[config.mk]
export PLATFORM = asap7
export DESIGN_NAME = round_share_arb
export DESIGN_NICKNAME = d
export VERILOG_FILES = /design/src/rtl/round_share_pkg.sv /design/src/rtl/round_share_arb_rr_arbiter.sv /design/src/rtl/round_share_arb.sv
export SDC_FILE = /design/constraint.sdc
export NUM_CORES = 1
export LEC_CHECK = 0
export ABC_AREA = 0
export BUFFER_PORTS_ARGS = -buffer_cell BUFx3_ASAP7_75t_R
export CAP_MARGIN = 20
export CORE_UTILIZATION = 48
export CORNER = WC
export CTS_CLUSTER_DIAMETER = 25
export CTS_CLUSTER_SIZE = 12
export DETAILED_ROUTE_END_ITERATION = 12
export PLACE_DENSITY = 0.84
export SYNTH_ARGS = -nofsm -noshare
export SYNTH_HDL_FRONTEND = slang
export SYNTH_SLANG_ARGS = --single-unit
[constraint.sdc]
# times in ps, capacitances in fF
create_clock -name clk -period 1220 [get_ports clk]
set_input_delay 244 -clock clk [delete_from_list [all_inputs] [get_ports clk]]
set_output_delay 244 -clock clk [all_outputs]
set_load 1 [all_outputs]
[src/rtl/round_share_pkg.sv]
// Shared types and helpers for the round-robin shared rounding block.
package round_share_pkg;

   localparam int MAX_CH = 16;
   localparam int MAX_W  = 64;

   typedef logic [$clog2(MAX_CH)-1:0] ch_tag_t;

   // Tag width for n channels; a single channel still needs one bit.
   function automatic int ch_w_calc(input int n);
      return (n < 2) ? 1 : $clog2(n);
   endfunction

   // Round-half-to-even on an unsigned word; callers keep the low DIN bits,
   // which gives the modulo-2^DIN wrap for free.
   function automatic logic [MAX_W-1:0] rte_calc(input logic [MAX_W-1:0] x,
                                                 input int unsigned nbits);
      logic [MAX_W-1:0] s;
      s = x + ((MAX_W'(1) << (nbits - 1)) - MAX_W'(1)) + MAX_W'(x[nbits[5:0]]);
      return s & ~((MAX_W'(1) << nbits) - MAX_W'(1));
   endfunction

endpackage

[src/rtl/round_share_arb_rr_arbiter.sv]
// Combinational round-robin arbiter: first set request at or after ptr, wrapping.
module rr_arbiter
   import round_share_pkg::*;
#(
   parameter  int N    = 3,
   localparam int CH_W = ch_w_calc(N)
) (
   input  logic [N-1:0]    req,
   input  logic [CH_W-1:0] ptr,
   output logic [N-1:0]    gnt_oh,
   output logic [CH_W-1:0] gnt_idx,
   output logic            any
);

   always_comb begin
      int unsigned idx;
      idx     = 0;
      gnt_oh  = '0;
      gnt_idx = '0;
      any     = 1'b0;
      for (int unsigned k = 0; k < N; k++) begin
         idx = (32'(ptr) + k) % N;
         if (!any && req[idx]) begin
            any         = 1'b1;
            gnt_oh[idx] = 1'b1;
            gnt_idx     = CH_W'(idx);
         end
      end
   end

endmodule

[src/rtl/round_share_arb.sv]
// Shares one round-half-to-even stage between NUM_CH requesters through a
// single tagged output register.
module round_share_arb
   import round_share_pkg::*;
#(
   parameter  int NUM_CH = 3,
   parameter  int DIN    = 16,
   parameter  int NBITS  = 4,
   localparam int CH_W   = ch_w_calc(NUM_CH)
) (
   input  logic                  clk,
   input  logic                  rst,
   input  logic [NUM_CH*DIN-1:0] din_data,
   input  logic [NUM_CH-1:0]     din_valid,
   output logic [NUM_CH-1:0]     din_ready,
   output logic [NUM_CH*DIN-1:0] dout_data,
   output logic [NUM_CH-1:0]     dout_valid,
   input  logic [NUM_CH-1:0]     dout_ready,
   output logic                  busy
);

   localparam logic [0:0] ST_EMPTY = 1'b0;
   localparam logic [0:0] ST_FULL  = 1'b1;

   logic [CH_W-1:0] ptr;
   logic            out_vld;
   logic [DIN-1:0]  out_data;
   logic [CH_W-1:0] out_tag;

   logic [NUM_CH-1:0] gnt_oh;
   logic [CH_W-1:0]   gnt_idx;
   logic              any;
   logic              drain;
   logic              can_accept;
   logic              accept;
   logic [DIN-1:0]    sel_word;
   logic [DIN-1:0]    rnd;

   rr_arbiter #(.N(NUM_CH)) u_arb (
      .req     (din_valid),
      .ptr     (ptr),
      .gnt_oh  (gnt_oh),
      .gnt_idx (gnt_idx),
      .any     (any)
   );

   assign drain      = (out_vld == ST_FULL) && dout_ready[out_tag];
   assign can_accept = (out_vld == ST_EMPTY) || drain;
   assign accept     = can_accept && any && !rst;
   // rst gates din_ready so a word offered during reset is never seen as taken.
   assign din_ready  = (can_accept && !rst) ? gnt_oh : '0;

   always_comb begin
      sel_word = '0;
      for (int unsigned i = 0; i < NUM_CH; i++) begin
         if (gnt_oh[i]) sel_word = din_data[i*DIN +: DIN];
      end
   end

   assign rnd = DIN'(rte_calc(MAX_W'(sel_word), NBITS));

   always_ff @(posedge clk or posedge rst) begin
      if (rst) begin
         ptr      <= '0;
         out_vld  <= ST_EMPTY;
         out_data <= '0;
         out_tag  <= '0;
      end else if (accept) begin
         out_data <= rnd;
         out_tag  <= gnt_idx;
         out_vld  <= ST_FULL;
         ptr      <= (gnt_idx == CH_W'(NUM_CH - 1)) ? '0 : gnt_idx + CH_W'(1);
      end else if (drain) begin
         out_vld  <= ST_EMPTY;
      end
   end

   always_comb begin
      dout_valid = '0;
      for (int unsigned i = 0; i < NUM_CH; i++) begin
         dout_valid[i] = (out_vld == ST_FULL) && (out_tag == CH_W'(i));
      end
   end

   assign dout_data = {NUM_CH{out_data}};
   assign busy      = out_vld;

endmodule
==> metrics.yaml, run 1 <==
sta:
  worst_pin_slew_ps: 260
  setup_slack_ps: 363
  post-route-period-util_pct: 70.3
  setup-violations-final: 0
  clock.fmax_mhz: 1170
  rsz0062_at_grt: "false"
  hold_viol_final: 0
  slew_viol_final: 0
  relSlewSlack_pct: 18.7
  fin_skew_ps: 3.85
  timing.hold.ws_ps: 82.0
  tns_ps: 0
  period_minus_slack_ps: 857
floorplanning:
  rows: 24
  start_util_pct: 50.1
  die_w_um: 8.73
  core_sq_um: 43.4
  die_y_um: 8.73
  io_pins: 111
  die_area_sq_um: 76.2
setup_path:
  reg2reg_depth: 7
  cpMostUsedCell: "BUFx3"
  cp-end-kind: "primary output"
  r2r-start: "out_tag[0]"
  rrSetupSlack_ps: 559
  max_stage_delay_ps: 116
  cp_top_family: "simple AND/OR/NAND/NOR gates"
  worstReg2RegEnd: "out_data[15]"
  critical_path_class: "in -> out"
  slowest_stage: "NAND2x1"
  crit_path_start_kind: "input port"
  cp.arrival_ps: 613
  crit_buf_inv: 2
  crit_fanout: 19
  cp_cell_sequence: "BUFx3 -> AND2x2 -> AO21x1 -> AO221x1 -> NAND2x1 -> NOR3x1 -> BUFx3"
  cp.required_ps: 976
route:
  num_vias: 1834
  viasPerCell: 5.92
  drt-initial-drc-count: 48
  dr.pass1.iters: 4
  wire_per_inst_um: 1.49
  post-route-drc-count: 0
  detail-route-antenna-nets: 0
  finalWirelength_um: 463
place:
  place_congestion: 0.519
  port_buffers: 98
  post-dp-hpwl_um: 416
  dp_cells: 306
  dp_slack_ps: 365
clocking:
  postCtsHoldBufs: 0
  clk_pin_slew_ps: 39
  clock_latency_ps: 62
  cts_buffers: 3
  clk_path_buf_depth: 2
  root_buffer: "BUFx2"
  clock_sinks: 16
  cts_htree_levels: 1
  cts_tree: "built"
  cts_resized: 0
  cts_post_setup_buffers_inserted: 0
synth:
  synth_simple_gate_area_share_pct: 22.5
  synth_flop_cell: "DFFASRHQNx1"
  yosysTopAreaCell: "DFFASRHQNx1"
  async_reset_ff_share_pct: 100
  syn_avg_cell_area_sq_um: 0.123
  synth-xor-area-share_pct: 4.63
  synth_fa_ha_area_share_pct: 0
  ys_seq_elements: 16
  netlist_top_cells_area: "DFFASRHQNx1 28%, BUFx2 13%, AO222x2 6.4%"
  ys_seq_area_share_pct: 27.9
  synth_cell_type_count: 39
  synth_comb_area_leader: "compound AO/OA/AOI/OAI gates"
  postSynthCellCount: 177
  yosysTopAreaCellShare_pct: 27.9
  syn_area_sq_um: 21.7
  synth_compound_area_share_pct: 24.5
  ys_warn_count: 1
cells_and_area:
  drive_gt1_share_pct: 56.1
  layout_common_cells: "98 x BUFx3, 17 x INVx1, 16 x DFFASRHQNx1, 16 x TIEHIx1, 14 x AND2x2"
  stdcell_count: 310
  antenna_cells: 0
  final_nets: 319
  area_growth_pct: 37.0
  n_fill_cell: 243
  layout_commonest_cell: "BUFx3"
power:
  peakVddDrop_mv: 0.641
  p_leak_nw: 338
  powerDensity_nw_per_um2: 3380
  power_w: 0.000100
flow_run:
  maxCapViolCount: 0
hold_path:
  hp-class: "reg -> reg"
  min_path_cells: 1
  hold_path_end: "out_data[5]"
  hp-start: "out_data[5]"
global_route:
  grt_pass1_wl_um: 751
  track_usage_pct: 7.49
  grt_max_degree: 20
  grt_pass1_vias: 1764
  gr-total-overflow: 0
status:
  status: "finished, final reports clean"
## metrics by stage
stage	instance area [sq um]	util, %
floorplan	22.9	-
global placement	29.4	67.7
detailed placement	29.4	67.7
CTS	29.8	68.6
global route	29.8	68.6
finish	29.8	68.6
## worst register-to-register path, stage by stage, from the launching register on
cell and delay [ps]:
DFFASRHQNx1 149, INVx4 30, AOI221x1 128, AO222x2 101
AND3x1 86, AND4x1 73, XOR2x1 36, AO21x2 33
## power breakdown
part / internal [W] / switching [W] / total [W]
Sequential: 0.0000201 / 0.00000400 / 0.0000241
Clock: 0.00000412 / 0.00000349 / 0.00000762
Combinational: 0.0000391 / 0.0000293 / 0.0000687
Total: 0.0000633 / 0.0000368 / 0.000100
## registers in the layout (all words and copies together), names as in the netlist
| signal | cells |
|---|---|
| busy | 1 |
| out_data | 12 |
| out_tag | 2 |
| ptr | 1 |
## cells by family (layout without fill, tap and decap cells)
kind of cell / Yosys count / count (layout)
AOI/OAI and AO/OA: 42 / 42
xor gates and xnor gates: 6 / 6
buffers and inverters: 62 / 121
DFF: 16 / 16
other: 2 / 28
and+or+nand+nor: 49 / 49
## final cells by class
type	instances	area, sq um	share of cell area (%)
well taps	48	1.40	4.70
clock buffers	4	0.394	1.32
repair buffers	98	8.57	28.8
inverters	19	0.889	2.99
tie cells	28	1.22	4.11
multi-input cells	97	11.2	37.7
flip-flops and latches	16	6.07	20.4
## worst max path at each step
stage                              from      endpoint  slack [ps]  cells after the start
after floorplan           dout_ready[0]  din_ready[0]         511                      5
after global placement    dout_ready[0]  din_ready[0]         371                      7
after detailed placement  dout_ready[0]  din_ready[0]         365                      7
after CTS                 dout_ready[0]  din_ready[0]         364                      7
after global routing                rst  din_ready[0]         343                      6
final                     dout_ready[0]  din_ready[0]         363                      7
## Yosys cell counts (3+ instances only)
| library cell | number |
|---|---|
| NAND3x1 | 3 |
| OR3x1 | 7 |
| XOR2x1 | 3 |
| AND2x2 | 14 |
| AO21x2 | 3 |
| INVx1 | 17 |
| AOI21x1 | 3 |
| AND3x1 | 10 |
| NAND2x1 | 4 |
| DFFASRHQNx1 | 16 |
| OA21x2 | 3 |
| AO21x1 | 11 |
| AO221x1 | 6 |
| AO222x2 | 8 |
| BUFx2 | 38 |
| AND3x2 | 3 |
## metal layers
metal | wire, um | up-vias | GRT usage [%]
M7 | 0 | - | 0
M6 | 0 | 0 | 0
M5 | 28 | 0 | 4.04
M4 | 89 | 41 | 5.63
M3 | 187 | 166 | 12.6
M2 | 158 | 908 | 15.1
M1 | - | 719 | -
(Power assumes the default switching activity.)
==> run 2: changes to the inputs <==
ABC_AREA = 1   (was 0)
CORE_UTILIZATION = 44   (was 48)
PLACE_DENSITY = 0.75   (was 0.84)
clock period = 730 ps   (was 1220 ps; I/O delays follow)
==> run 2 against run 1 <==
Critical endpoint is now din_ready[2]. Via count increased by 27%. First-iteration DRC count decreased by 54%. Sequential power increased by 56%. Sequential cell count unchanged. Cell count increased by 31%. Synthesized area increased by 39%. Critical path depth increased by 4. Power increased by 130%. Sequential share of layout area decreased by 4.8 points.
==> metrics.yaml, run 2 <==
synth:
  yosysTopAreaCell: "DFFASRHQNx1"  # unchanged
  synth_compound_area_share_pct: 26.5  # was 24.5%
  synth_cell_type_count: 34  # was 39
  syn_avg_cell_area_sq_um: 0.120  # was 0.123 sq um
  synth-xor-area-share_pct: 1.69  # was 4.63%
  synth_simple_gate_area_share_pct: 32.4  # was 22.5%
  netlist_top_cells_area: "DFFASRHQNx1 20%, OAI21x1 17%, BUFx2 9.2%"  # was DFFASRHQNx1 28%, BUFx2 13%, AO222x2 6.4%
  syn_area_sq_um: 30.2  # was 21.7 sq um
  synth_most_common_cell: "OAI21x1"  # was BUFx2
  async_reset_ff_share_pct: 100  # unchanged
  synth_comb_area_leader: "simple AND/OR/NAND/NOR gates"  # was compound AO/OA/AOI/OAI gates
  ys_seq_elements: 16  # unchanged
  postSynthCellCount: 252  # was 177
  synthTopCellsByCount: "44 x OAI21x1, 38 x BUFx2, 33 x INVx1, 20 x NAND2x1, 16 x DFFASRHQNx1"  # was 38 x BUFx2, 17 x INVx1, 16 x DFFASRHQNx1, 14 x AND2x2, 11 x AO21x1
  yosysTopAreaCellShare_pct: 20.1  # was 27.9%
  ys_seq_area_share_pct: 20.1  # was 27.9%
  synth_fa_ha_area_share_pct: 0  # unchanged
  synth_flop_cell: "DFFASRHQNx1"  # unchanged
  ys_warn_count: 1  # unchanged
clocking:
  postCtsHoldBufs: 0  # unchanged
  cts_buffers: 3  # unchanged
  clock_sinks: 16  # unchanged
  clk_path_buf_depth: 2  # unchanged
  root_buffer: "BUFx2"  # unchanged
  cts_tree: "built"  # unchanged
  clk_pin_slew_ps: 43  # was 39 ps
  clock_latency_ps: 63  # was 62 ps
  cts_htree_levels: 1  # unchanged
power:
  powerDensity_nw_per_um2: 6030  # was 3380 nW/um^2
  clockPowerShare_pct: 5.5  # was 7.6%
  intPower_w: 0.000124  # was 0.0000633 W
  swShare_pct: 46.8  # was 36.7%
  power_switching_w: 0.000110  # was 0.0000368 W
  peakVddDrop_mv: 1.52  # was 0.641 mV
  seq_power_share_pct: 16.0  # was 24.0%
  combPwrFrac_pct: 78.5  # was 68.4%
  p_leak_nw: 420  # was 338 nW
floorplanning:
  start_util_pct: 45.4  # was 50.1%
  io_pins: 111  # unchanged
  die_w_um: 10.3  # was 8.73 um
  die_y_um: 10.3  # was 8.73 um
  core_sq_um: 66.5  # was 43.4 sq um
  die_area_sq_um: 106  # was 76.2 sq um
  rows: 30  # was 24
cells_and_area:
  largest-register: "out_data"  # unchanged
  n_fill_cell: 384  # was 243
  drive_gt1_share_pct: 41.7  # was 56.1%
  layout_common_cells: "102 x BUFx3, 44 x OAI21x1, 33 x INVx1, 20 x NAND2x1"  # was 98 x BUFx3, 17 x INVx1, 16 x DFFASRHQNx1, 16 x TIEHIx1, 14 x AND2x2
  fin_util_pct: 58.4  # was 68.6%
  antenna_cells: 0  # unchanged
  layout_commonest_cell: "BUFx3"  # unchanged
  reg_top3: "out_data x12, out_tag x2"  # unchanged
  largest_register_ff_count: 12  # unchanged
  final_nets: 402  # was 319
  area_growth_pct: 28.8  # was 37.0%
status:
  status: "finished, final reports clean"  # unchanged
flow_run:
  maxCapViolCount: 0  # unchanged
setup_path:
  crit_fanout: 10  # was 19
  cp-end-kind: "primary output"  # unchanged
  worstReg2RegEnd: "out_data[12]"  # was out_data[15]
  reg2reg_depth: 16  # was 7
  rrSetupSlack_ps: 52  # was 559 ps
  cp-startpoint: "out_tag[0]"  # was dout_ready[0]
  r2r-start: "out_tag[0]"  # unchanged
  cp.required_ps: 584  # was 976 ps
  cp.arrival_ps: 538  # was 613 ps
  critical_path_class: "reg -> out"  # was in -> out
  crit_path_start_kind: "flop"  # was input port
sta:
  slew_viol_final: 0  # unchanged
  rsz0062_at_grt: "false"  # unchanged
  post-route-period-util_pct: 93.7
  setup_slack_ps: 45.8  # was 363 ps
  hold_viol_final: 0  # unchanged
  clock.fmax_mhz: 1460
  tns_ps: 0  # unchanged
  setup-violations-final: 0  # unchanged
  fin_skew_ps: 6.08  # was 3.85 ps
  period_minus_slack_ps: 684
  worst_pin_slew_ps: 170  # was 260 ps
  timing.hold.ws_ps: 81.8  # was 82.0 ps
  relSlewSlack_pct: 46.8  # was 18.7%
route:
  drt-initial-drc-count: 22  # was 48
  finalWirelength_um: 609  # was 463 um
  wire_per_inst_um: 1.50  # was 1.49 um
  num_vias: 2328  # was 1,834
  dr.pass1.iters: 3  # was 4
  post-route-drc-count: 0  # unchanged
  viasPerCell: 5.75  # was 5.92
  detail-route-antenna-nets: 0  # unchanged
place:
  post-dp-hpwl_um: 558  # was 416 um
  dp_slack_ps: 41.4  # was 365 ps
  port_buffers: 98  # unchanged
  place_congestion: 0.515  # was 0.519
global_route:
  grt_max_degree: 17  # was 20
  gr-total-overflow: 0  # unchanged
  grt_pass1_vias: 2323  # was 1,764
  track_usage_pct: 7.18  # was 7.49%
  grt_pass1_wl_um: 1050  # was 751 um
hold_path:
  hp-class: "reg -> reg"  # unchanged
  min_path_cells: 1  # unchanged
  hold_path_end: "out_data[11]"  # was out_data[5]
  hp-start: "out_data[11]"  # was out_data[5]
==> run 2: cell count changes after synthesis, sizes merged, moves of 8 or more <==
cell	delta
AND3	-8
NAND2	+25
AND2	-11
NAND3	+13
INV	+16
AO222	-8
NOR2	+15
OAI21	+42
==> run 2: worst max-delay path by stage <==
stage | to | slack, ps | depth (start not counted)
floorplan | out_data[10] | 131 | 14
global placement | out_data[10] | 50 | 15
detailed placement | out_data[10] | 41 | 14
CTS | din_ready[2] | 45 | 11
global route | din_ready[2] | 21 | 11
finish | din_ready[2] | 46 | 11
==> run 2: routing by layer <==
layer | global-route usage, % | routed length, um | vias to the layer above
M1 | - | - | 940
M2 | 16.1 | 244 | 1174
M3 | 13.3 | 261 | 161
M4 | 2.81 | 64 | 53
M5 | 3.00 | 39 | 0
M6 | 0 | 0 | 0
M7 | 0 | 0 | -
==> run 2: kinds of logic after synthesis <==
family | count (synthesis)
buffers and inverters | 81
AO/OA/AOI/OAI | 69
XOR/XNOR | 3
flip-flops | 16
AND/OR/NAND/NOR | 81
other | 2
==> run 2: repair_timing <==
item,4_1_cts,5_1_grt
setup buffers,1,0
endpoints found under the setup margin,1,0
resized for setup,0,0
==> run 2: power groups by stage <==
| stage | combinational, W | sequential (W) | clock, W |
|---|---|---|---|
| after floorplan | 0.000153 | 0.0000380 | 0 |
| after global placement | 0.000183 | 0.0000382 | 0 |
| after detailed placement | 0.000184 | 0.0000381 | 0 |
| after CTS | 0.000185 | 0.0000376 | 0.0000129 |
| after global routing | 0.000194 | 0.0000380 | 0.0000135 |
| final | 0.000184 | 0.0000375 | 0.0000129 |
==> run 2: cell type report <==
type | instances | area (sq um) | share of cell area (%)
Sequential cell | 16 | 6.07 | 15.6
Inverter | 35 | 1.74 | 4.47
Timing Repair Buffer | 109 | 9.43 | 24.3
Tap cell | 60 | 1.75 | 4.50
Multi-Input combinational cell | 153 | 18.2 | 47.0
Clock buffer | 4 | 0.394 | 1.01
Tie cell | 28 | 1.22 | 3.15
==> run 2: critical path: stages, from the launching register on <==
cell,delay [ps]
DFFASRHQNx1,87
BUFx2,70
INVx8,33
NAND2x2,30
NAND3x1,27
NAND2x2,27
NAND2x2,20
OAI21x1,50
INVx1,29
NAND2x1,31
AND2x2,38
BUFx3,26
==> run 2: metrics by stage <==
step / cells / total power (W) / area (sq um)
finish: 405 / 0.000234 / 38.8
global route: 405 / 0.000245 / 38.8
CTS: 405 / 0.000236 / 38.8
detailed placement: 400 / 0.000222 / 38.4
global placement: 400 / 0.000221 / 38.4
floorplan: 278 / 0.000191 / 31.3
==> run 3: changes to the inputs <==
CORE_UTILIZATION = 49   (was 44)
PLACE_DENSITY = 0.79   (was 0.75)
clock period = 690 ps   (was 730 ps; I/O delays follow)
==> run 3 against run 2 <==
Worst setup slack worse by 12 ps. Routed wire length down 2.5%. Critical endpoint unchanged. Critical path depth unchanged. Highest routed layer unchanged.
==> metrics.yaml, run 3 (synthesized netlist as in run 2, its figures left out) <==
clocking:
  clk_path_buf_depth: 2  # unchanged
  clock_sinks: 16  # unchanged
  cts_buffers: 3  # unchanged
  cts_tree: "built"  # unchanged
  cts_htree_levels: 1  # unchanged
  clk_pin_slew_ps: 43  # about the same
  postCtsHoldBufs: 0  # unchanged
  root_buffer: "BUFx2"  # unchanged
  clock_latency_ps: 64  # was 63 ps
floorplanning:
  die_w_um: 9.84  # was 10.3 um
  io_pins: 111  # unchanged
  rows: 28  # was 30
  core_sq_um: 58.8  # was 66.5 sq um
  die_area_sq_um: 96.9  # was 106 sq um
  start_util_pct: 51.3  # was 45.4%
  die_y_um: 9.84  # was 10.3 um
route:
  top_layer_used: "M5"  # unchanged
  m2_length_um: 231  # was 244 um
  wl_m3_um: 248  # was 261 um
  drt-initial-drc-count: 16  # was 22
  post-route-drc-count: 0  # unchanged
  num_vias: 2363  # was 2,328
  viasPerCell: 5.91  # was 5.75
  wire_per_inst_um: 1.49  # was 1.50 um
  finalWirelength_um: 594  # was 609 um
  dr.pass1.iters: 3  # unchanged
  detail-route-antenna-nets: 0  # unchanged
  wl_m4_um: 73  # was 64 um
cells_and_area:
  largest-register: "out_data"  # unchanged
  layout_common_cells: "105 x BUFx3, 44 x OAI21x1, 33 x INVx1, 20 x NAND2x1"  # was 102 x BUFx3, 44 x OAI21x1, 33 x INVx1, 20 x NAND2x1
  layout_commonest_cell: "BUFx3"  # unchanged
  final_nets: 401  # was 402
  antenna_cells: 0  # unchanged
  largest_register_ff_count: 12  # unchanged
  fin_util_pct: 65.8  # was 58.4%
  reg_top3: "out_data x12, out_tag x2"  # unchanged
  area_growth_pct: 28.3  # was 28.8%
  drive_gt1_share_pct: 41.6  # was 41.7%
sta:
  fin_skew_ps: 5.98  # was 6.08 ps
  clock.fmax_mhz: 1520
  timing.hold.ws_ps: 81.8  # about the same
  hold_viol_final: 0  # unchanged
  worst_pin_slew_ps: 164  # was 170 ps
  period_minus_slack_ps: 657
  post-route-period-util_pct: 95.2
  slew_viol_final: 0  # unchanged
  setup-violations-final: 0  # unchanged
  tns_ps: 0  # unchanged
  relSlewSlack_pct: 48.9  # was 46.8%
  rsz0062_at_grt: "false"  # unchanged
hold_path:
  hp-class: "reg -> reg"  # unchanged
setup_path:
  max_stage_delay_ps: 92  # was 87 ps
  cp_cell_sequence: "BUFx3 -> INVx8 -> NAND3x1 -> NAND2x1 -> NOR2x1 -> NAND2x2 -> OAI21x1 -> INVx1 -> NAND2x1 -> AND2x2 -> BUFx3"  # was BUFx2 -> INVx8 -> NAND2x2 -> NAND3x1 -> NAND2x2 -> NAND2x2 -> OAI21x1 -> INVx1 -> NAND2x1 -> AND2x2 -> BUFx3
  slowest_stage: "DFFASRHQNx1"  # unchanged
  critical_path_class: "reg -> out"  # unchanged
  cp.required_ps: 552  # was 584 ps
  cp.arrival_ps: 519  # was 538 ps
  crit_path_start_kind: "flop"  # unchanged
  rrSetupSlack_ps: 42  # was 52 ps
  cp-end-kind: "primary output"  # unchanged
  crit_fanout: 6  # was 10
global_route:
  grt_max_degree: 17  # unchanged
  track_usage_pct: 7.75  # was 7.18%
  grt_pass1_vias: 2302  # was 2,323
  grt_pass1_wl_um: 1010  # was 1050 um
  gr-total-overflow: 0  # unchanged
power:
  peakVddDrop_mv: 1.52  # about the same
  power_w: 0.000247  # was 0.000234 W
  p_leak_nw: 420  # about the same
  powerDensity_nw_per_um2: 6390  # was 6030 nW/um^2
status:
  status: "finished, final reports clean"  # unchanged
place:
  place_congestion: 0.526  # was 0.515
  post-dp-hpwl_um: 538  # was 558 um
  port_buffers: 98  # unchanged
flow_run:
  maxCapViolCount: 0  # unchanged
==> run 3: worst paths after layout <==
path / start / to / depth (start not counted)
worst min register to register: out_data[12] / out_data[12] / 1
max in group asynchronous: rst / out_data[11] / 3
min in group asynchronous: rst / ptr[0] / 3
worst max register to register: ptr[0] / out_data[12] / 16
worst max-delay path: ptr[0] / din_ready[2] / 11
worst min-delay path: out_data[12] / out_data[12] / 1
==> run 3: metrics by stage <==
stage | instance area, sq um | cells | worst slack [ps]
floorplan | 31.3 | 278 | 99.3
global placement | 38.3 | 396 | 28.9
detailed placement | 38.3 | 396 | 18.9
CTS | 38.7 | 400 | 19.6
global route | 38.7 | 400 | 13.7
finish | 38.7 | 400 | 33.4
==> run 3: timing repair <==
item | CTS | global route
setup buffers | 0 | 0
setup endpoints to repair | 0 | 4
gates resized for setup | 0 | 2
==> run 3: report_power, final <==
group	total, W	internal (W)	switching (W)
sequential	0.0000397	0.0000345	0.00000518
clock	0.0000137	0.00000728	0.00000643
combinational	0.000194	0.0000892	0.000104
==> run 3: layout make-up <==
type / count / area (sq um)
repair buffers: 108 / 9.40
clock buffers: 4 / 0.394
tie cells: 28 / 1.22
flip-flops and latches: 16 / 6.07
multi-input cells: 153 / 18.2
fillers: 323 / 20.1
inverters: 35 / 1.74
well taps: 56 / 1.63
==> run 3: per-layer routing <==
layer / GRT usage (%) / vias up
M6: 0 / 0
M5: 3.90 / 0
M1: - / 938
M2: 18.1 / 1196
M4: 2.75 / 50
M3: 13.5 / 179
M7: 0 / -
==> run 3: worst max-delay path, delay by kind of cell, from the launching register on <==
family	cells	cell delay (ps)
AO/OA/AOI/OAI	1	51
AND/OR/NAND/NOR	6	172
buffers and inverters	4	134
flip-flops	1	92
